This design was run with modified .lib files in place of the original ASAP7 PDK's. Gate delays, capacitances and power were changed (see the excerpt below), so these are not the results of the original ASAP7. The PDK's .lef, .gds and wire RC files are unchanged.

## src/rtl/block_loader_if.sv

```systemverilog
// rtl/block_loader_if.sv - word stream handshake into the block loader
interface block_loader_if #(
  parameter int DATAW = 10
);
  logic [DATAW-1:0] in_data;
  logic             in_valid;
  logic             in_ready;
  logic             key_hold;

  modport master (output in_data, output in_valid, output key_hold, input in_ready);
  modport slave  (input in_data, input in_valid, input key_hold, output in_ready);
endinterface

```

## src/rtl/block_loader.sv

```systemverilog
// rtl/block_loader.sv - assembles key/data blocks from a word stream, double-buffered
module block_loader #(
  parameter int DATAW = 10
) (
  input  logic               clk,
  input  logic               rst,
  block_loader_if.slave      strm,
  input  logic               lfsrset,
  output logic [4*DATAW-1:0] Key,
  output logic [2*DATAW-1:0] Data,
  output logic               income,
  output logic               underrun
);

  logic [2:0]         wcnt;
  logic               key_loaded;
  logic               lfsrset_q;
  logic               sh_full;
  logic [4*DATAW-1:0] sh_key;
  logic [2*DATAW-1:0] sh_data;

  logic accept;
  logic consume;
  logic promote;
  logic hold_frame;

  assign strm.in_ready = ~sh_full;
  assign accept        = strm.in_valid & ~sh_full;
  assign consume       = lfsrset_q & ~lfsrset;
  assign promote       = sh_full & (~income | consume);
  // A key_hold request only counts once a key has actually been loaded.
  assign hold_frame    = (wcnt == 3'd0) & strm.key_hold & key_loaded;

  always_ff @(posedge clk or posedge rst) begin
    if (rst) begin
      wcnt       <= 3'd0;
      key_loaded <= 1'b0;
      lfsrset_q  <= 1'b0;
      sh_full    <= 1'b0;
      sh_key     <= '0;
      sh_data    <= '0;
      Key        <= '0;
      Data       <= '0;
      income     <= 1'b0;
      underrun   <= 1'b0;
    end else begin
      lfsrset_q <= lfsrset;

      // accept needs an empty shadow and promote a full one, so they never collide
      if (accept) begin
        if (hold_frame) begin
          sh_data[0 +: DATAW] <= strm.in_data;
          wcnt                <= 3'd5;
        end else if (wcnt < 3'd4) begin
          sh_key[int'(wcnt[1:0])*DATAW +: DATAW] <= strm.in_data;
          wcnt                                   <= wcnt + 3'd1;
        end else if (wcnt == 3'd4) begin
          sh_data[0 +: DATAW] <= strm.in_data;
          wcnt                <= 3'd5;
        end else begin
          sh_data[DATAW +: DATAW] <= strm.in_data;
          wcnt                    <= 3'd0;
          sh_full                 <= 1'b1;
          key_loaded              <= 1'b1;
        end
      end

      if (promote) begin
        Key     <= sh_key;
        Data    <= sh_data;
        income  <= 1'b1;
        sh_full <= 1'b0;
      end else if (consume) begin
        income <= 1'b0;
      end

      if (consume & ~income) begin
        underrun <= 1'b1;
      end
    end
  end

endmodule

```

## src/flat_wrapper.sv

```systemverilog
// flat-port wrapper written by rule: the top's interface ports become plain ports
module block_loader_flat 
#(
  parameter int DATAW = 10
)
  (clk, rst, lfsrset, Key, Data, income, underrun, strm_in_data, strm_in_valid, strm_key_hold, strm_in_ready);
  block_loader_if #(.DATAW(DATAW)) strm_i ();
  input  logic clk;
  input  logic rst;
  input  logic lfsrset;
  output logic [4*DATAW-1:0] Key;
  output logic [2*DATAW-1:0] Data;
  output logic income;
  output logic underrun;
  input wire logic [$bits(strm_i.in_data)-1:0] strm_in_data;
  input wire logic [$bits(strm_i.in_valid)-1:0] strm_in_valid;
  input wire logic [$bits(strm_i.key_hold)-1:0] strm_key_hold;
  output wire logic [$bits(strm_i.in_ready)-1:0] strm_in_ready;
  assign strm_i.in_data = strm_in_data;
  assign strm_i.in_valid = strm_in_valid;
  assign strm_i.key_hold = strm_key_hold;
  assign strm_in_ready = strm_i.in_ready;
  block_loader #(.DATAW(DATAW)) u_core (.clk(clk), .rst(rst), .strm(strm_i), .lfsrset(lfsrset), .Key(Key), .Data(Data), .income(income), .underrun(underrun));
endmodule
```

## config.mk

```make
export PLATFORM = asap7
export DESIGN_NAME = block_loader_flat
export DESIGN_NICKNAME = d
export VERILOG_FILES = /design/src/rtl/block_loader_if.sv /design/src/rtl/block_loader.sv /design/src/flat_wrapper.sv
export SDC_FILE = /design/constraint.sdc
export NUM_CORES = 1
export LEC_CHECK = 0
export BC_NLDM_LIB_FILES = /design/modified/asap7sc7p5t_AO_RVT_FF_nldm_211120.lib /design/modified/asap7sc7p5t_INVBUF_RVT_FF_nldm_220122.lib /design/modified/asap7sc7p5t_OA_RVT_FF_nldm_211120.lib /design/modified/asap7sc7p5t_SIMPLE_RVT_FF_nldm_211120.lib /design/modified/asap7sc7p5t_SEQ_RVT_FF_nldm_220123.lib
export BUFFER_PORTS_ARGS = -buffer_cell BUFx2_ASAP7_75t_R
export CAP_MARGIN = 0
export CORE_ASPECT_RATIO = 0.9
export CORE_MARGIN = 1
export CORE_UTILIZATION = 53
export CORNER = BC
export CTS_CLUSTER_DIAMETER = 8
export DETAILED_ROUTE_END_ITERATION = 12
export PLACE_DENSITY = 0.83
export REMOVE_ABC_BUFFERS = 1
export SLEW_MARGIN = 20
export SYNTH_ARGS = -nofsm -noshare
export SYNTH_HDL_FRONTEND = slang
export SYNTH_SLANG_ARGS = --single-unit
```

## constraint.sdc

```tcl
# times in ps, capacitances in fF
create_clock -name clk -period 250 [get_ports clk]
set_input_delay 0 -clock clk [delete_from_list [all_inputs] [get_ports clk]]
set_output_delay 0 -clock clk [all_outputs]
set_load 2 [all_outputs]
```

## asap7_excerpts/config.mk

```make
# Excerpt of asap7/config.mk
# The design's config.mk overrides what is set with ?=.
export DONT_USE_CELLS          = *x1p*_ASAP7* *xp*_ASAP7*
export DONT_USE_CELLS          += SDF* ICG*
export IO_PLACER_H             ?= M4
export IO_PLACER_V             ?= M5
export PLACE_DENSITY ?= 0.60
export MIN_ROUTING_LAYER       ?= M2
export MIN_CLK_ROUTING_LAYER   ?= M4
export MAX_ROUTING_LAYER       ?= M7
```

## asap7_excerpts/tech.lef

```lef
# Excerpt of asap7/lef/asap7_tech_1x_201209.lef
LAYER M2
  TYPE ROUTING ;
  DIRECTION HORIZONTAL ;
  WIDTH 0.018 ;
  PITCH 0.045 0.036 ;
END M2
LAYER M3
  TYPE ROUTING ;
  DIRECTION VERTICAL ;
  PITCH 0.036 ;
  WIDTH 0.018 ;
END M3
LAYER M4
  TYPE ROUTING ;
  DIRECTION HORIZONTAL ;
  PITCH 0.048 ;
  WIDTH 0.024 ;
END M4
LAYER M5
  TYPE ROUTING ;
  DIRECTION VERTICAL ;
  PITCH 0.048 ;
  WIDTH 0.024 ;
END M5
LAYER M6
  TYPE ROUTING ;
  DIRECTION HORIZONTAL ;
  PITCH 0.064 ;
  WIDTH 0.032 ;
END M6
LAYER M7
  TYPE ROUTING ;
  DIRECTION VERTICAL ;
  PITCH 0.064 ;
  WIDTH 0.032 ;
  TYPE ROUTING ;
  DIRECTION VERTICAL ;
END M7
# Excerpt of asap7/lef/asap7sc7p5t_28_R_1x_220121a.lef
SITE asap7sc7p5t
  CLASS CORE ;
  SIZE 0.054 BY 0.270 ;
END asap7sc7p5t
```

## asap7_excerpts/setRC.tcl

```tcl
# Excerpt of asap7/setRC.tcl
# Resistance in kohm and capacitance in fF, per um of wire. Final timing uses extracted values instead.
set_layer_rc -layer M2 -resistance 4.62311E-02 -capacitance 1.84542E-01
set_layer_rc -layer M3 -resistance 3.63251E-02 -capacitance 1.53955E-01
set_layer_rc -layer M4 -resistance 2.03083E-02 -capacitance 1.89434E-01
set_layer_rc -layer M5 -resistance 1.93005E-02 -capacitance 1.71593E-01
set_layer_rc -layer M6 -resistance 1.18619E-02 -capacitance 1.76146E-01
set_layer_rc -layer M7 -resistance 1.25311E-02 -capacitance 1.47030E-01
set_wire_rc -signal -resistance 3.23151E-02 -capacitance 1.73323E-01
set_wire_rc -clock -resistance 5.13971E-02 -capacitance 1.44549E-01
```

## asap7_excerpts/modified/cells.lib

```liberty
/* Modified .lib (not the original ASAP7 values) */
/* An excerpt, not the whole library; the values are the modified ones that the flow read. It holds,
   for a selection of cell families, the type with the most total area after synthesis (run 1). Some
   cells of the worst setup path after synthesis (run 1) are included. Some of that path's arcs have
   their delay table, with only the index points near the path's slews and loads. Of an arc's
   conditions, only those that set its delay on the path are kept. The other tables are samples, cut
   to their first index points. Units and nominal conditions, the same in each file, are given once.
   Everything else is left out. */
/* /design/modified/asap7sc7p5t_AO_RVT_FF_nldm_211120.lib (modified) */
library (asap7sc7p5t_AO_RVT_FF_nldm_211120) {
  delay_model : table_lookup;
  capacitive_load_unit (1,ff);
  leakage_power_unit : "1pW";
  time_unit : "1ps";
  voltage_unit : "1V";
  nom_voltage : 0.77;
  lu_table_template (delay_template_7x7_x1) {
    variable_1 : input_net_transition;
    variable_2 : total_output_net_capacitance;
  }
  cell (AO21x1_ASAP7_75t_R) {
    area : 0.08748;
    leakage_power () {
      value : 53.3098;
    }
    pin (Y) {
      direction : output;
      function : "(A1 * A2) + (B)";
      timing () {
        related_pin : "A1";
        timing_sense : positive_unate;
        timing_type : combinational;
        cell_rise (delay_template_7x7_x1) {
          index_1 ("5, 10");
          index_2 ("0.72, 1.44");
          values ( \
            "12.5516, 14.8671", \
            "13.4453, 15.7646" \
          );
        }
      }
    }
    pin (A1) {
      direction : input;
      capacitance : 0.477406;
    }
    pin (A2) {
      direction : input;
      capacitance : 0.488313;
    }
    pin (B) {
      direction : input;
      capacitance : 0.488537;
    }
  }
}
/* /design/modified/asap7sc7p5t_INVBUF_RVT_FF_nldm_220122.lib (modified) */
library (asap7sc7p5t_INVBUF_RVT_FF_nldm_211120) {
  lu_table_template (delay_template_7x7_x1) {
    variable_1 : input_net_transition;
    variable_2 : total_output_net_capacitance;
  }
  cell (BUFx3_ASAP7_75t_R) {
    area : 0.08748;
    pin (Y) {
      direction : output;
      function : "A";
      timing () {
        related_pin : "A";
        timing_sense : positive_unate;
        timing_type : combinational;
        cell_rise (delay_template_7x7_x1) {
          index_1 ("10, 20");
          index_2 ("1.44, 2.88, 5.76, 11.52, 23.04");
          values ( \
            "19.5604, 22.0186, 26.32, 34.2275, 49.5507", \
            "23.58, 26.0676, 30.3877, 38.2312, 53.5594" \
          );
        }
      }
    }
    pin (A) {
      direction : input;
      capacitance : 0.499329;
    }
  }
  cell (BUFx6f_ASAP7_75t_R) {
    area : 0.1458;
    leakage_power () {
      value : 120.028;
    }
    pin (Y) {
      direction : output;
      function : "A";
      timing () {
        related_pin : "A";
        timing_sense : positive_unate;
        timing_type : combinational;
        cell_rise (delay_template_7x7_x1) {
          index_1 ("5, 10, 20");
          index_2 ("5.76, 11.52, 23.04");
          values ( \
            "19.1887, 23.5655, 31.6044", \
            "21.5235, 25.8624, 33.8979", \
            "25.3301, 29.6878, 37.7721" \
          );
        }
      }
    }
    pin (A) {
      direction : input;
      capacitance : 0.959875;
    }
  }
  cell (INVx1_ASAP7_75t_R) {
    area : 0.04374;
    leakage_power () {
      value : 17.6127;
    }
    pin (Y) {
      direction : output;
      function : "!A";
      timing () {
        related_pin : "A";
        timing_sense : negative_unate;
        timing_type : combinational;
        cell_rise (delay_template_7x7_x1) {
          index_1 ("5, 10, 20");
          index_2 ("0.72, 1.44, 2.88");
          values ( \
            "7.25876, 10.0188, 15.4234", \
            "9.32443, 12.3691, 17.7494", \
            "12.2477, 16.292, 22.6648" \
          );
        }
      }
    }
    pin (A) {
      direction : input;
      capacitance : 0.55381;
    }
  }
}
/* /design/modified/asap7sc7p5t_OA_RVT_FF_nldm_211120.lib (modified) */
library (asap7sc7p5t_OA_RVT_FF_nldm_211120) {
  lu_table_template (delay_template_7x7_x1) {
    variable_1 : input_net_transition;
    variable_2 : total_output_net_capacitance;
  }
  power_lut_template (power_template_7x7_x1) {
    variable_1 : input_transition_time;
    variable_2 : total_output_net_capacitance;
  }
  cell (OA21x2_ASAP7_75t_R) {
    area : 0.10206;
    leakage_power () {
      value : 89.9787;
    }
    pin (Y) {
      direction : output;
      function : "(A1 * B) + (A2 * B)";
      timing () {
        related_pin : "A2";
        timing_sense : positive_unate;
        timing_type : combinational;
        cell_rise (delay_template_7x7_x1) {
          index_1 ("20, 40, 80");
          index_2 ("1.44, 2.88");
          values ( \
            "27.8191, 31.4657", \
            "33.19, 36.9318", \
            "40.304, 44.1078" \
          );
        }
      }
      timing () {
        related_pin : "B";
        timing_sense : positive_unate;
        timing_type : combinational;
        when : "(A1 * !A2)";
        cell_rise (delay_template_7x7_x1) {
          index_1 ("10, 20, 40");
          index_2 ("1.44, 2.88, 5.76");
          values ( \
            "24.6797, 28.3507, 34.6565", \
            "27.2615, 30.9273, 37.2381", \
            "31.2667, 35.0281, 41.433" \
          );
        }
      }
      internal_power () {
        related_pin : "B";
        when : "(!A1 * A2)";
        rise_power (power_template_7x7_x1) {
          index_1 ("5, 10, 20");
          index_2 ("1.44, 2.88");
          values ( \
            "0.238788, 0.249839", \
            "0.232299, 0.242617", \
            "0.227069, 0.234452" \
          );
        }
      }
    }
    pin (A1) {
      direction : input;
      capacitance : 0.550338;
    }
    pin (A2) {
      direction : input;
      capacitance : 0.577156;
    }
    pin (B) {
      direction : input;
      capacitance : 0.566326;
    }
  }
}
/* /design/modified/asap7sc7p5t_SIMPLE_RVT_FF_nldm_211120.lib (modified) */
library (asap7sc7p5t_SIMPLE_RVT_FF_nldm_250407) {
  lu_table_template (delay_template_7x7) {
    variable_1 : input_net_transition;
    variable_2 : total_output_net_capacitance;
  }
  power_lut_template (power_template_7x7) {
    variable_1 : input_transition_time;
    variable_2 : total_output_net_capacitance;
  }
  cell (AND4x1_ASAP7_75t_R) {
    area : 0.10206;
    cell_leakage_power : 36.5094;
    leakage_power () {
      value : 36.5094;
    }
    pin (Y) {
      direction : output;
      function : "(A * B * C * D)";
      timing () {
        related_pin : "A";
        timing_sense : positive_unate;
        timing_type : combinational;
        cell_rise (delay_template_7x7) {
          index_1 ("5, 10, 20");
          index_2 ("0.72, 1.44, 2.88");
          values ( \
            "32.168, 37.0441, 45.2295", \
            "34.1243, 38.9983, 47.1632", \
            "38.5034, 43.3553, 51.4955" \
          );
        }
      }
    }
    pin (A) {
      direction : input;
      capacitance : 0.466889;
    }
    pin (B) {
      direction : input;
      capacitance : 0.43584;
    }
    pin (C) {
      direction : input;
      capacitance : 0.434599;
    }
    pin (D) {
      direction : input;
      capacitance : 0.44734;
    }
  }
  cell (NAND2x1_ASAP7_75t_R) {
    area : 0.08748;
    cell_leakage_power : 32.8603;
    leakage_power () {
      value : 32.8603;
    }
    pin (Y) {
      direction : output;
      function : "(!A) + (!B)";
      timing () {
        related_pin : "A";
        timing_sense : negative_unate;
        timing_type : combinational;
        cell_rise (delay_template_7x7) {
          index_1 ("5, 10");
          index_2 ("0.72, 1.44");
          values ( \
            "8.22024, 10.3426", \
            "9.95762, 12.0927" \
          );
        }
      }
      internal_power () {
        related_pin : "B";
        rise_power (power_template_7x7) {
          index_1 ("5, 10, 20");
          index_2 ("0.72, 1.44");
          values ( \
            "0.176115, 0.19255", \
            "0.160627, 0.174886", \
            "0.155152, 0.163682" \
          );
        }
      }
    }
    pin (A) {
      direction : input;
      capacitance : 0.971082;
    }
    pin (B) {
      direction : input;
      capacitance : 0.972495;
    }
  }
  cell (NOR2x1_ASAP7_75t_R) {
    area : 0.08748;
    cell_leakage_power : 26.1476;
    leakage_power () {
      value : 26.1476;
    }
    pin (Y) {
      direction : output;
      function : "(!A * !B)";
      timing () {
        related_pin : "A";
        timing_sense : negative_unate;
        timing_type : combinational;
        cell_rise (delay_template_7x7) {
          index_1 ("5, 10");
          index_2 ("0.72, 1.44, 2.88");
          values ( \
            "8.16867, 10.443, 14.8912", \
            "9.63594, 11.9828, 16.4533" \
          );
        }
      }
    }
    pin (A) {
      direction : input;
      capacitance : 0.838869;
    }
    pin (B) {
      direction : input;
      capacitance : 0.850226;
    }
  }
  cell (OR4x1_ASAP7_75t_R) {
    area : 0.10206;
    cell_leakage_power : 43.0228;
    leakage_power () {
      value : 43.0228;
    }
    pin (Y) {
      direction : output;
      function : "(A) + (B) + (C) + (D)";
      timing () {
        related_pin : "A";
        timing_sense : positive_unate;
        timing_type : combinational;
        cell_rise (delay_template_7x7) {
          index_1 ("5, 10, 20");
          index_2 ("0.72, 1.44, 2.88");
          values ( \
            "16.1106, 19.437, 25.6754", \
            "18.4125, 21.7429, 27.9995", \
            "21.5856, 24.9824, 31.2923" \
          );
        }
      }
    }
    pin (A) {
      direction : input;
      capacitance : 0.486128;
    }
    pin (B) {
      direction : input;
      capacitance : 0.454097;
    }
    pin (C) {
      direction : input;
      capacitance : 0.453127;
    }
    pin (D) {
      direction : input;
      capacitance : 0.466528;
    }
  }
  cell (TIEHIx1_ASAP7_75t_R) {
    area : 0.04374;
    cell_leakage_power : 0.345938;
    leakage_power () {
      value : 0.345938;
    }
    pin (H) {
      direction : output;
      function : "1";
    }
  }
}
/* /design/modified/asap7sc7p5t_SEQ_RVT_FF_nldm_220123.lib (modified) */
library (asap7sc7p5t_SEQ_RVT_FF_nldm_220123) {
  lu_table_template (delay_template_7x7) {
    variable_1 : input_net_transition;
    variable_2 : total_output_net_capacitance;
  }
  power_lut_template (passive_power_template_7x1) {
    variable_1 : input_transition_time;
  }
  cell (DFFASRHQNx1_ASAP7_75t_R) {
    area : 0.37908;
    leakage_power () {
      value : 114.403;
    }
    pin (QN) {
      direction : output;
      function : "IQN";
      timing () {
        related_pin : "CLK";
        timing_sense : non_unate;
        timing_type : rising_edge;
        cell_fall (delay_template_7x7) {
          index_1 ("5, 10");
          index_2 ("1.44, 2.88, 5.76, 11.52");
          values ( \
            "79.2638, 91.6429, 110.524, 140.974", \
            "82.2767, 94.6572, 113.533, 143.982" \
          );
        }
      }
    }
    pin (CLK) {
      direction : input;
      capacitance : 0.447805;
      internal_power () {
        when : "(!D * !RESETN * !SETN * !QN)";
        rise_power (passive_power_template_7x1) {
          index_1 ("5, 10, 20");
          values ( \
            "0.2676, 0.263728, 0.259978" \
          );
        }
      }
    }
    pin (D) {
      direction : input;
      capacitance : 0.554852;
    }
    pin (RESETN) {
      direction : input;
      capacitance : 0.714589;
    }
    pin (SETN) {
      direction : input;
      capacitance : 1.03637;
    }
    ff (IQN,IQNN) {
      clear : "!SETN";
      clocked_on : "CLK";
      next_state : "!D";
      preset : "!RESETN";
    }
  }
}
```

Results with the modified .lib:
== Yosys cells after proc, flatten, opt, wreduce, memory -nomap -nowiden ==
Cells that the tools add are included.
Cells by class
  mux-type cells: 14
  multipliers: 1
  $add $sub $neg: 2
  magnitude comparators: 1
  bitwise operators: 13
  shift operators: 2
  equality and inequality tests: 5
  reduce and logical (&&, ||, !) cells: 8
Operator list (count)
  40-bit bitwise mux: 1
  10-bit by 33-bit variable shift with 40-bit output, first input constant: 1
  10-bit by 33-bit variable part select with 40-bit output: 1
  32-bit negation with 33-bit output: 1
  10-bit 2-to-1 mux: 3
  3-bit 2-to-1 mux: 3
  2-bit by 1-bit inequality test with 1-bit output, second input constant: 4
  4-bit AND reduction: 2
  1-bit 2-to-1 mux: 7
  1-bit AND: 6
  1-bit inverter: 6
  3-bit AND reduction: 2
  2-bit nonzero test: 3
  2-bit by 3-bit multiplier with 5-bit output, second input constant: 1
  3-bit by 1-bit adder with 3-bit output, second input constant: 1
  3-bit equality test, second input constant: 1
  3-bit logical NOT: 1
  3-bit < comparator, second input constant: 1
  1-bit OR: 1
Storage, ports and cells
  register bits: 128
  logic and storage cells: 57

== Logic depth before layout (Yosys ltp) ==
Gate-level depths: netlist (run 1).
  word-level depth: 6
  depth in mapped cells: 8
  gate-level depth less buffers: 4

== Least setup slack after synthesis (run 1) ==
Ideal clock, no wire load.
  kind: reg2reg
  start: reg u_core.sh_full
  end: reg u_core.Data[0]
  arrival: 256.9 ps
  stages on the path, launching flop included: 8
  period minus slack after synthesis: 286.2 ps
  library setup time: 29.3 ps
  data required time: 220.7 ps
  setup slack: -36.2 ps
  path through: DFFASRHQNx1 BUFx6f INVx1 OA21x2 BUFx3 BUFx6f BUFx3 OA21x2
Between the ends
  word-level cells in the longest chain between the ends: 1
RTL lines
  start, declared: RTL line block_loader.sv:18  | logic sh_full;
  start signal, assigned: RTL line block_loader.sv:39  | sh_full <= 1'b0;
  start signal, assigned: RTL line block_loader.sv:63  | sh_full <= 1'b1;
  start signal, assigned: RTL line block_loader.sv:72  | sh_full <= 1'b0;
  1-bit AND: RTL line block_loader.sv:30  | assign promote = sh_full & (~income | consume);
  end signal, assigned: RTL line block_loader.sv:70  | Data <= sh_data;
  end, declared: RTL line block_loader.sv:10  | output logic [2*DATAW-1:0] Data,
Every way passes these cells.
A chain may end at the register's enable or synchronous reset.

== Final worst setup path (run 1) ==
  start: reg u_core.sh_full
  end: reg u_core.wcnt[1]
Between the ends
  word-level cells in the longest chain between the ends: 2
RTL lines
  1-bit inverter: RTL line block_loader.sv:28  | assign accept = strm.in_valid & ~sh_full;
  1-bit AND: RTL line block_loader.sv:28
  end signal, assigned: RTL line block_loader.sv:56  | wcnt <= wcnt + 3'd1;
  end, declared: RTL line block_loader.sv:15  | logic [2:0] wcnt;
Every way passes these cells.

== Cells and area after synthesis (run 1), for the excerpt's cell types ==
Instances and area
  DFFASRHQNx1: count 128, total area 48.522 µm²
  OA21x2: count 93, total area 9.492 µm²
  NAND2x1: count 86, total area 7.523 µm²
  INVx1: count 81, total area 3.543 µm²
  AO21x1: count 33, total area 2.887 µm²
  NOR2x1: count 28, total area 2.449 µm²
  BUFx6f: count 9, total area 1.312 µm²
  BUFx3: count 11, total area 0.962 µm²
  AND4x1: count 2, total area 0.204 µm²
  OR4x1: count 1, total area 0.102 µm²
  TIEHIx1: count 1, total area 0.044 µm²
  types not in the excerpt (11): count 30, total area 2.916 µm²
  total: count 503, total area 79.957 µm²

== Slew, load and delay along the worst setup path after synthesis (run 1) ==
Ideal clock, no wire load.
Start of the path
  kind: reg2reg
  launch clock arrival: 0.0 ps
Arcs
  DFFASRHQNx1: arc CLK -> QN, edges rise -> fall, slew at the input 0.0 ps, fanout 2, output load 2.96 fF, arc delay 89.1 ps
  BUFx6f: arc A -> Y, edges fall -> fall, slew at the input 53.3 ps, fanout 7, output load 4.97 fF, arc delay 36.1 ps
  INVx1: arc A -> Y, edges fall -> rise, slew at the input 13.9 ps, fanout 1, output load 0.57 fF, arc delay 9.7 ps
  OA21x2: arc B -> Y, edges rise -> rise, slew at the input 11.0 ps, fanout 1, output load 0.50 fF, arc delay 22.5 ps
  BUFx3: arc A -> Y, edges rise -> rise, slew at the input 10.3 ps, fanout 4, output load 2.21 fF, arc delay 21.0 ps
  BUFx6f: arc A -> Y, edges rise -> rise, slew at the input 11.7 ps, fanout 10, output load 6.85 fF, arc delay 23.0 ps
  BUFx3: arc A -> Y, edges rise -> rise, slew at the input 15.3 ps, fanout 10, output load 6.15 fF, arc delay 29.0 ps
  OA21x2: arc A2 -> Y, edges rise -> rise, slew at the input 23.1 ps, fanout 1, output load 0.55 fF, arc delay 26.4 ps
End of the path
  arrival: 256.9 ps
  data required time: 220.7 ps
  setup slack: -36.2 ps

Results with the modified .lib:
==> impl_metrics.ini, run 1 <==
[outcome]
status = complete, but fails checks
violations = setup timing

[global_routing]
grt_usage = 0.0992
grt_pass1_vias = 5215
gr-total-overflow = 0
grt_pass1_wl_um = 2560
grt_max_degree = 39

[setup_path]
arrival_ps = 345
reg2reg_slack_ps = -34
r2r-end = u_core.wcnt[1]$_DFFE_PP0P_
rr_worst_depth = 6
endpoint_kind = flip-flop
cp-start-kind = flip-flop
reg2reg_from = u_core.sh_full$_DFFE_PP0P_
critPathMaxFanout = 7
path_class = flip-flop to flip-flop
critical_path_required_ps = 310

[sta]
tightest_slew_ps = 168
slew_headroom = 0.476
slew_violations = 0
finalHoldViolations = 0
fin_crit_sh = 1.14
setup_viol = 124
rsz0062_at_grt = yes
fin_ws_ps = -34.4
finalCriticalPeriod_ps = 284
fmax_mhz = 3520
finClkSkew_ps = 4.16
setup_tns_ps = -2892

[floorplanning]
start_util = 0.546
die-area_um2 = 204
die_height_um = 13.7
fp.dieW_um = 14.9
io_pins = 78
coreArea_um2 = 146
row_count = 42

[clock_network]
h-tree-depth = 4
clkTransAtPathRegs_ps = 16
cts_buffers = 17
ctsLongestPathBuffers = 2
cts_tree = done
root_buffer = BUFx4
clock_latency_ps = 86
cts.sinks = 128

[detailed_routing]
dr.first_iter.drc_count = 145
via_per_inst = 6.42
drc = 0
ant_nets = 0
routed_wl_um = 1890
drt_pass1_iterations = 5
wl_per_cell_um = 2.04
vias = 5955

[placed_design]
gp_congestion = 0.587
port_buffers = 77
placed_cells = 793
hpwl_um = 1020

[synth]
synth_cell_types = 22
ys.warnings.count = 1
yosysTopAreaCell = DFFASRHQNx1
ys_seq_area_frac = 0.607
netlist.area_leader.share = 0.607
synthTopCellsByArea = DFFASRHQNx1, OA21x2, NAND2x1, INVx1, AO21x1
syn_inst = 503
avgSynthCellArea_um2 = 0.159
ys_ff_latch = 128
syn_area_um2 = 80.0

[layout]
final_util = 0.778
final_cells = 927
fill_cells = 531
synthToLayoutAreaGrowth_pct = 42.5
drive_gt1_frac = 0.476
fin_nets = 847
diodes = 0

[power_and_ir_drop]
power_frac_seq = 0.326
power.share.clock = 0.226
comb_power_share = 0.448
power_per_cell_area_nw_per_um2 = 34900
sw_frac_of_total = 0.319
p_int_mw = 2.71
total_leakage_power_nw = 34.8
ir_drop_uv = 12700
power_switching_mw = 1.27

[min_path]
worstHoldStart = strm_in_data[8]
hold_path.class = primary input to flip-flop
holdPathStages = 6
hold_path_end = u_core.sh_key[18]$_DFFE_PP0P_

[job]
maxCapViolCount = 0
==> critical path, stage by stage, from the launching register on <==
cell	delay, ps
DFFASRHQNx1	84
BUFx3	29
AND2x2	31
AND4x1	47
BUFx3	27
BUFx6f	23
AO21x1	15
==> flip-flops by register name (all words and copies together), names as in the netlist <==
| name | count |
|---|---|
| u_core.Data | 20 |
| u_core.Key | 40 |
| u_core.income | 1 |
| u_core.key_loaded | 1 |
| u_core.lfsrset_q | 1 |
| u_core.sh_data | 20 |
| u_core.sh_full | 1 |
| u_core.sh_key | 40 |
| u_core.underrun | 1 |
| u_core.wcnt | 3 |
==> how the worst max path moves through the flow <==
stage,startpoint,to,slack (ps),cells past startpoint
3_5_place_dp,u_core.sh_full$_DFFE_PP0P_,u_core.Data[16]$_DFFE_PP0P_,-24,5
3_3_place_gp,u_core.sh_full$_DFFE_PP0P_,u_core.Key[36]$_DFFE_PP0P_,-19,5
2_1_floorplan,u_core.sh_full$_DFFE_PP0P_,u_core.Data[0]$_DFFE_PP0P_,-186,3
6_report,u_core.sh_full$_DFFE_PP0P_,u_core.wcnt[1]$_DFFE_PP0P_,-34,6
4_1_cts,u_core.sh_full$_DFFE_PP0P_,u_core.Key[15]$_DFFE_PP0P_,-24,5
5_1_grt,u_core.sh_full$_DFFE_PP0P_,u_core.sh_key[36]$_DFFE_PP0P_,-38,6
==> layout make-up <==
| type | instances | area, µm² | area share |
|---|---|---|---|
| inverters | 81 | 3.65 | 0.0320 |
| clock buffers | 27 | 5.13 | 0.0451 |
| multi-input cells | 265 | 27.8 | 0.244 |
| well taps | 84 | 2.45 | 0.0215 |
| repair buffers | 211 | 20.6 | 0.180 |
| tie cells | 128 | 5.60 | 0.0491 |
| flip-flops and latches | 128 | 48.5 | 0.426 |
| clock inverters | 3 | 0.219 | 0.00192 |
==> cell usage after synthesis (all sizes together) <==
cell type / n
DFFASRHQN: 128
OA21: 93
NAND2: 86
INV: 81
AO21: 41
BUF: 30
NOR2: 28
AND4: 3
AND2: 2
AOI21: 2
OA211: 2
OAI21: 2
AND3: 1
NAND3: 1
OR3: 1
OR4: 1
TIEHI: 1
==> per-stage QoR <==
step	total power [mW]	cell area, µm²	setup WS [ps]	hold slack, ps
final	3.98	114	-34.4	4.39
after global routing	4.09	114	-38.1	2.58
after CTS	3.59	106	-24.1	0.359
after detailed placement	2.61	93.8	-23.8	0.723
after global placement	2.58	93.8	-18.8	0.0363
after floorplan	2.26	82.5	-186	-19.5
==> power groups by stage <==
stage               clock network (mW)  logic [mW]  registers (mW)
finish                           0.898        1.78            1.30
CTS                              0.895        1.44            1.25
global placement                     0        1.32            1.26
global route                     0.924        1.85            1.32
floorplan                            0        1.01            1.26
detailed placement                   0        1.34            1.26
==> layout by cell type (no fill, tap or decap), drive strengths merged <==
cell type,Yosys,routed
AND2,2,2
AND3,1,1
AND4,3,3
AO21,41,41
AOI21,2,2
BUF,30,238
DFFASRHQN,128,128
INV,81,84
NAND2,86,87
NAND3,1,1
NOR2,28,28
OA21,93,94
OA211,2,2
OAI21,2,2
OR3,1,1
OR4,1,1
TIEHI,1,128
==> per-layer routing <==
metal	wire, µm	track usage
M2	592	0.216
M3	997	0.203
M4	251	0.0430
M5	47	0.0255
M6	0	0
M7	0	0
==> what timing repair did <==
action,CTS,global route
setup buffers,11,18
pin swaps,17,15
resized for setup,21,101
hold endpoints to repair,196,1
gates cloned,4,14
hold buffers,57,1
endpoints found under the setup margin,119,126
==> logic make-up after synthesis <==
group / after synthesis / synth area share
simple gates: 123 / 0.136
other cells: 1 / 0.000547
buf+inv: 111 / 0.0824
flops: 128 / 0.607
compound gates: 140 / 0.174
(Power assumes the default switching activity.)
==> run 2: changes to the inputs <==
ABC_AREA = 1   (was unset)
CORE_UTILIZATION = 64   (was 53)
PLACE_DENSITY = 0.92   (was 0.83)
TNS_END_PERCENT = 50   (was unset)
clock period = 370 ps   (was 250 ps; I/O delays follow)
Results with the modified .lib:
==> impl_metrics.ini, run 2 <==
[layout]
reg.largest.list = u_core.Key x40, u_core.sh_key x40
mostFrequentLayoutCells = AOI21x1, BUFx2, INVx1
multi_input_area_um2 = 34.5
fill_cells = 555
final_area_um2 = 115
final_util = 0.793
final_cells = 948
drive_gt1_frac = 0.250
fin_nets = 868
register_area_um2 = 48.5
synthToLayoutAreaGrowth_pct = 22.0
mostFrequentLayoutCell = AOI21x1
diodes = 0

[power_and_ir_drop]
power_per_cell_area_nw_per_um2 = 21300
total_leakage_power_nw = 27.0
design_power_total_mw = 2.44
ir_drop_uv = 8200

[clock_network]
cts_tree = done
cts.sinks = 128
h-tree-depth = 4
root_buffer = BUFx4
cts.repair.resized = 0
cts_buffers = 17
clkTransAtPathRegs_ps = 16
clock_latency_ps = 85
ctsLongestPathBuffers = 2

[detailed_routing]
wl_m3_um = 953
vias = 6042
wl_m2_um = 540
drc = 0
via_per_inst = 6.37
drt_pass1_iterations = 4
dr.first_iter.drc_count = 160
wl_m4_um = 201
ant_nets = 0
routed_wl_um = 1760
wl_per_cell_um = 1.86

[setup_path]
critical_path_required_ps = 430
critPathMaxFanout = 21
critPathSlowestCell = DFFASRHQNx1
arrival_ps = 411
max_stage_delay_ps = 113
path_class = flip-flop to flip-flop
crit_chain = NAND2x2, BUFx2, INVx5, NAND2x2, NOR2x2, BUFx2, AOI21x1, BUFx2
path_common_cell = BUFx2
endpoint_kind = flip-flop
cp-start-kind = flip-flop

[synth]
ys.warnings.count = 1
synth_ff_type = DFFASRHQNx1
ys_seq_area_frac = 0.517
synthTopCellsByArea = DFFASRHQNx1, AOI21x1, NOR3x1, INVx1, NOR2x2
syn_inst = 586
ys_ff_latch = 128
yosysMostFrequentCell = AOI21x1
yosysTopAreaCell = DFFASRHQNx1
avgSynthCellArea_um2 = 0.160
synth_cell_types = 21
synth.cells.most_frequent = AOI21x1, INVx1, DFFASRHQNx1
netlist.area_leader.share = 0.517
syn_area_um2 = 93.9
async_reset_ff_frac = 1.00

[min_path]
hold_path.class = primary input to asynchronous set/reset pin

[placed_design]
gp_congestion = 0.557
hpwl_um = 1140
placedInstanceArea_um2 = 104
port_buffers = 77
placed_cells = 847
dpl_worst_slack_ps = 74.8

[sta]
fin_hold_ws_ps = 0.387
slew_violations = 0
finalCriticalPeriod_ps = 350
finClkSkew_ps = 4.36
finalHoldViolations = 0
setup_viol = 0
fin_crit_sh = 0.947
rsz0062_at_grt = no
slew_headroom = 0.428
fin_ws_ps = 19.6
tightest_slew_ps = 183
setup_tns_ps = 0
fmax_mhz = 2850

[floorplanning]
start_util = 0.650
row_count = 42
fp.dieW_um = 14.8
coreArea_um2 = 145
io_pins = 78
die-area_um2 = 199
die_height_um = 13.5

[global_routing]
grt_usage = 0.116
grt_max_degree = 90
gr-total-overflow = 0
grt_pass1_vias = 5754
grt_pass1_wl_um = 2910

[job]
maxCapViolCount = 0

[outcome]
status = finished, final reports clean
-- run 2: logic make-up after synthesis --
logic type             Yosys count  synth area share
buffers and inverters          185             0.116
AOI/OAI and AO/OA              179             0.222
DFF                            128             0.517
and+or+nand+nor                 93             0.145
other                            1          0.000466
-- run 2: worst max-delay path, delay by kind of cell (launching register included) --
kind,cells,cell delay (ps)
AND/OR/NAND/NOR,3,97
flip-flops,1,113
buffers and inverters,4,98
AO/OA/AOI/OAI,1,9
-- run 2: final timing paths --
check | to | slack [ps] | cells past startpoint | startpoint
worst max-delay path | u_core.sh_data[14]$_DFFE_PP0P_ | 20 | 8 | u_core.sh_full$_DFFE_PP0P_
worst min-delay path | u_core.sh_key[35]$_DFFE_PP0P_ | 0.4 | 7 | rst
worst max register to register | u_core.sh_data[14]$_DFFE_PP0P_ | 20 | 8 | u_core.sh_full$_DFFE_PP0P_
worst min register to register | u_core.Data[5]$_DFFE_PP0P_ | 67 | 1 | u_core.Data[5]$_DFFE_PP0P_
max in group asynchronous | u_core.Data[15]$_DFFE_PP0P_ | 296 | 7 | rst
min in group clk | u_core.sh_key[38]$_DFFE_PP0P_ | 2 | 6 | strm_in_valid
-- run 2: area by class of cell --
cell class / count / area share
tie cells: 128 / 0.0489
repair buffers: 157 / 0.102
inverters: 149 / 0.0596
flip-flops and latches: 128 / 0.424
multi-input cells: 272 / 0.301
clock inverters: 5 / 0.00318
well taps: 84 / 0.0214
clock buffers: 25 / 0.0407
-- run 2: repair_timing --
item / in CTS / in global routing
setup buffers: 0 / 0
setup endpoints to repair: 0 / 0
endpoints found under the hold margin: 127 / 0
hold buffers: 71 / 0
-- run 2: power breakdown --
part,total (mW),internal (mW),switching (mW)
clock network,0.569,0.386,0.183
registers,0.859,0.726,0.133
logic,1.01,0.349,0.658
total,2.44,1.46,0.974
-- run 2: routing by layer --
layer	track usage	part of all wire
M7	0	0
M2	0.252	0.31
M6	0	0
M4	0.0339	0.11
M5	0.0404	0.037
M3	0.246	0.54
==> run 3: changes to the inputs <==
CTS_CLUSTER_DIAMETER = unset   (was 8)
REMOVE_ABC_BUFFERS = unset   (was 1)
Results with the modified .lib:
==> impl_metrics.ini, run 3 (synthesized netlist as in run 2, its figures left out) <==
[power_and_ir_drop]
total_leakage_power_nw = 27.0
power_per_cell_area_nw_per_um2 = 21300
ir_drop_uv = 7830

[sta]
fin_ws_ps = 13.5
rsz0062_at_grt = no
finClkSkew_ps = 4.86
tightest_slew_ps = 174
slew_headroom = 0.455
slew_violations = 0
finalCriticalPeriod_ps = 357
fin_crit_sh = 0.964
setup_viol = 0
setup_tns_ps = 0
fmax_mhz = 2800
finalHoldViolations = 0

[layout]
fill_cells = 522
mostFrequentLayoutCells = AOI21x1, BUFx2, INVx1
multi_input_area_um2 = 34.5
fin_nets = 870
synthToLayoutAreaGrowth_pct = 22.1
reg.largest.list = u_core.Key x40, u_core.sh_key x40
mostFrequentLayoutCell = AOI21x1
register_area_um2 = 48.5
diodes = 0
drive_gt1_frac = 0.253

[detailed_routing]
vias = 6302
via_per_inst = 6.63
dr.first_iter.drc_count = 117
wl_per_cell_um = 2.04
ant_nets = 0
wl_m3_um = 1030
drt_pass1_iterations = 4
wl_m2_um = 559
drc = 0
routed_wl_um = 1940
wl_m4_um = 257

[outcome]
status = finished, final reports clean

[global_routing]
grt_pass1_vias = 5911
grt_pass1_wl_um = 3120
grt_max_degree = 65
gr-total-overflow = 0
grt_usage = 0.127

[job]
maxCapViolCount = 0

[placed_design]
dpl_worst_slack_ps = 73.6
port_buffers = 77
gp_congestion = 0.578
hpwl_um = 1150

[clock_network]
h-tree-depth = 4
ctsLongestPathBuffers = 2
cts_hold_buf = 73
clock_latency_ps = 86
root_buffer = BUFx4
clkTransAtPathRegs_ps = 15
cts.sinks = 128
cts_setup_buffers = 0
cts_buffers = 17
cts_tree = done

[setup_path]
critPathMaxFanout = 21
arrival_ps = 416
cp-start-kind = flip-flop
rr_worst_depth = 8
reg2reg_slack_ps = 13
r2r-end = u_core.sh_data[10]$_DFFE_PP0P_
reg2reg_from = u_core.sh_full$_DFFE_PP0P_
critical_path_required_ps = 430
path_class = flip-flop to flip-flop
endpoint_kind = flip-flop

[floorplanning]
fp.dieW_um = 14.8
die-area_um2 = 199
io_pins = 78
die_height_um = 13.5
row_count = 42
start_util = 0.650
coreArea_um2 = 145

[min_path]
hold_path.class = primary input to asynchronous set/reset pin
-- run 3: cell count changes in the layout (fill, tap and decap cells not counted), sizes merged --
cell	previous run	this run
INV	154	156
BUF	182	183
-- run 3: per-stage QoR --
step           instance area [µm²]  hold WS (ps)   util  total power, mW  cells
6_report                       115          1.89  0.793             2.45    951
5_1_grt                        115        0.0871  0.793             2.53    951
4_1_cts                        115         0.787  0.793             2.42    951
3_5_place_dp                   104        -0.914  0.723             1.82    847
3_3_place_gp                   104         -1.04  0.723             1.79    847
2_1_floorplan                 99.5         -19.5      -             1.66    713
-- run 3: critical path, cell delays in order (launching register included) --
cell and delay [ps]:
DFFASRHQNx1 116, NAND2x2 33, BUFx2 34, INVx5 13, NAND2x2 44, NOR2x2 16, BUFx2 27, AOI21x1 9
BUFx2 24
-- run 3: power by group --
| group | internal, mW | total, mW | switching [mW] |
|---|---|---|---|
| registers | 0.726 | 0.861 | 0.135 |
| clock network | 0.364 | 0.549 | 0.185 |
| logic | 0.356 | 1.04 | 0.680 |
| total | 1.45 | 2.45 | 1.00 |
-- run 3: how the worst max path moves through the flow --
| stage | start | to |
|---|---|---|
| finish | u_core.sh_full$_DFFE_PP0P_ | u_core.sh_data[10]$_DFFE_PP0P_ |
| global route | u_core.sh_full$_DFFE_PP0P_ | u_core.sh_data[10]$_DFFE_PP0P_ |
| CTS | u_core.sh_full$_DFFE_PP0P_ | u_core.sh_data[10]$_DFFE_PP0P_ |
| detailed placement | u_core.wcnt[2]$_DFFE_PP0P_ | u_core.sh_key[3]$_DFFE_PP0P_ |
| global placement | u_core.wcnt[2]$_DFFE_PP0P_ | u_core.sh_key[3]$_DFFE_PP0P_ |
| floorplan | rst | u_core.Data[0]$_DFFE_PP0P_ |
-- run 3: layout make-up --
class,instances,share of cell area
Clock inverter,7,0.00445
Inverter,149,0.0595
Clock buffer,24,0.0379
Tie cell,128,0.0488
Timing Repair Buffer,159,0.104
Multi-Input combinational cell,272,0.300
Tap cell,84,0.0214
Sequential cell,128,0.423
-- run 3: layer usage --
layer	vias up	track usage	share of wire
M1	2232	-	-
M2	3415	0.266	0.29
M3	564	0.267	0.53
M4	91	0.0461	0.13
M5	0	0.0480	0.046
M6	0	0	0
M7	-	0	0
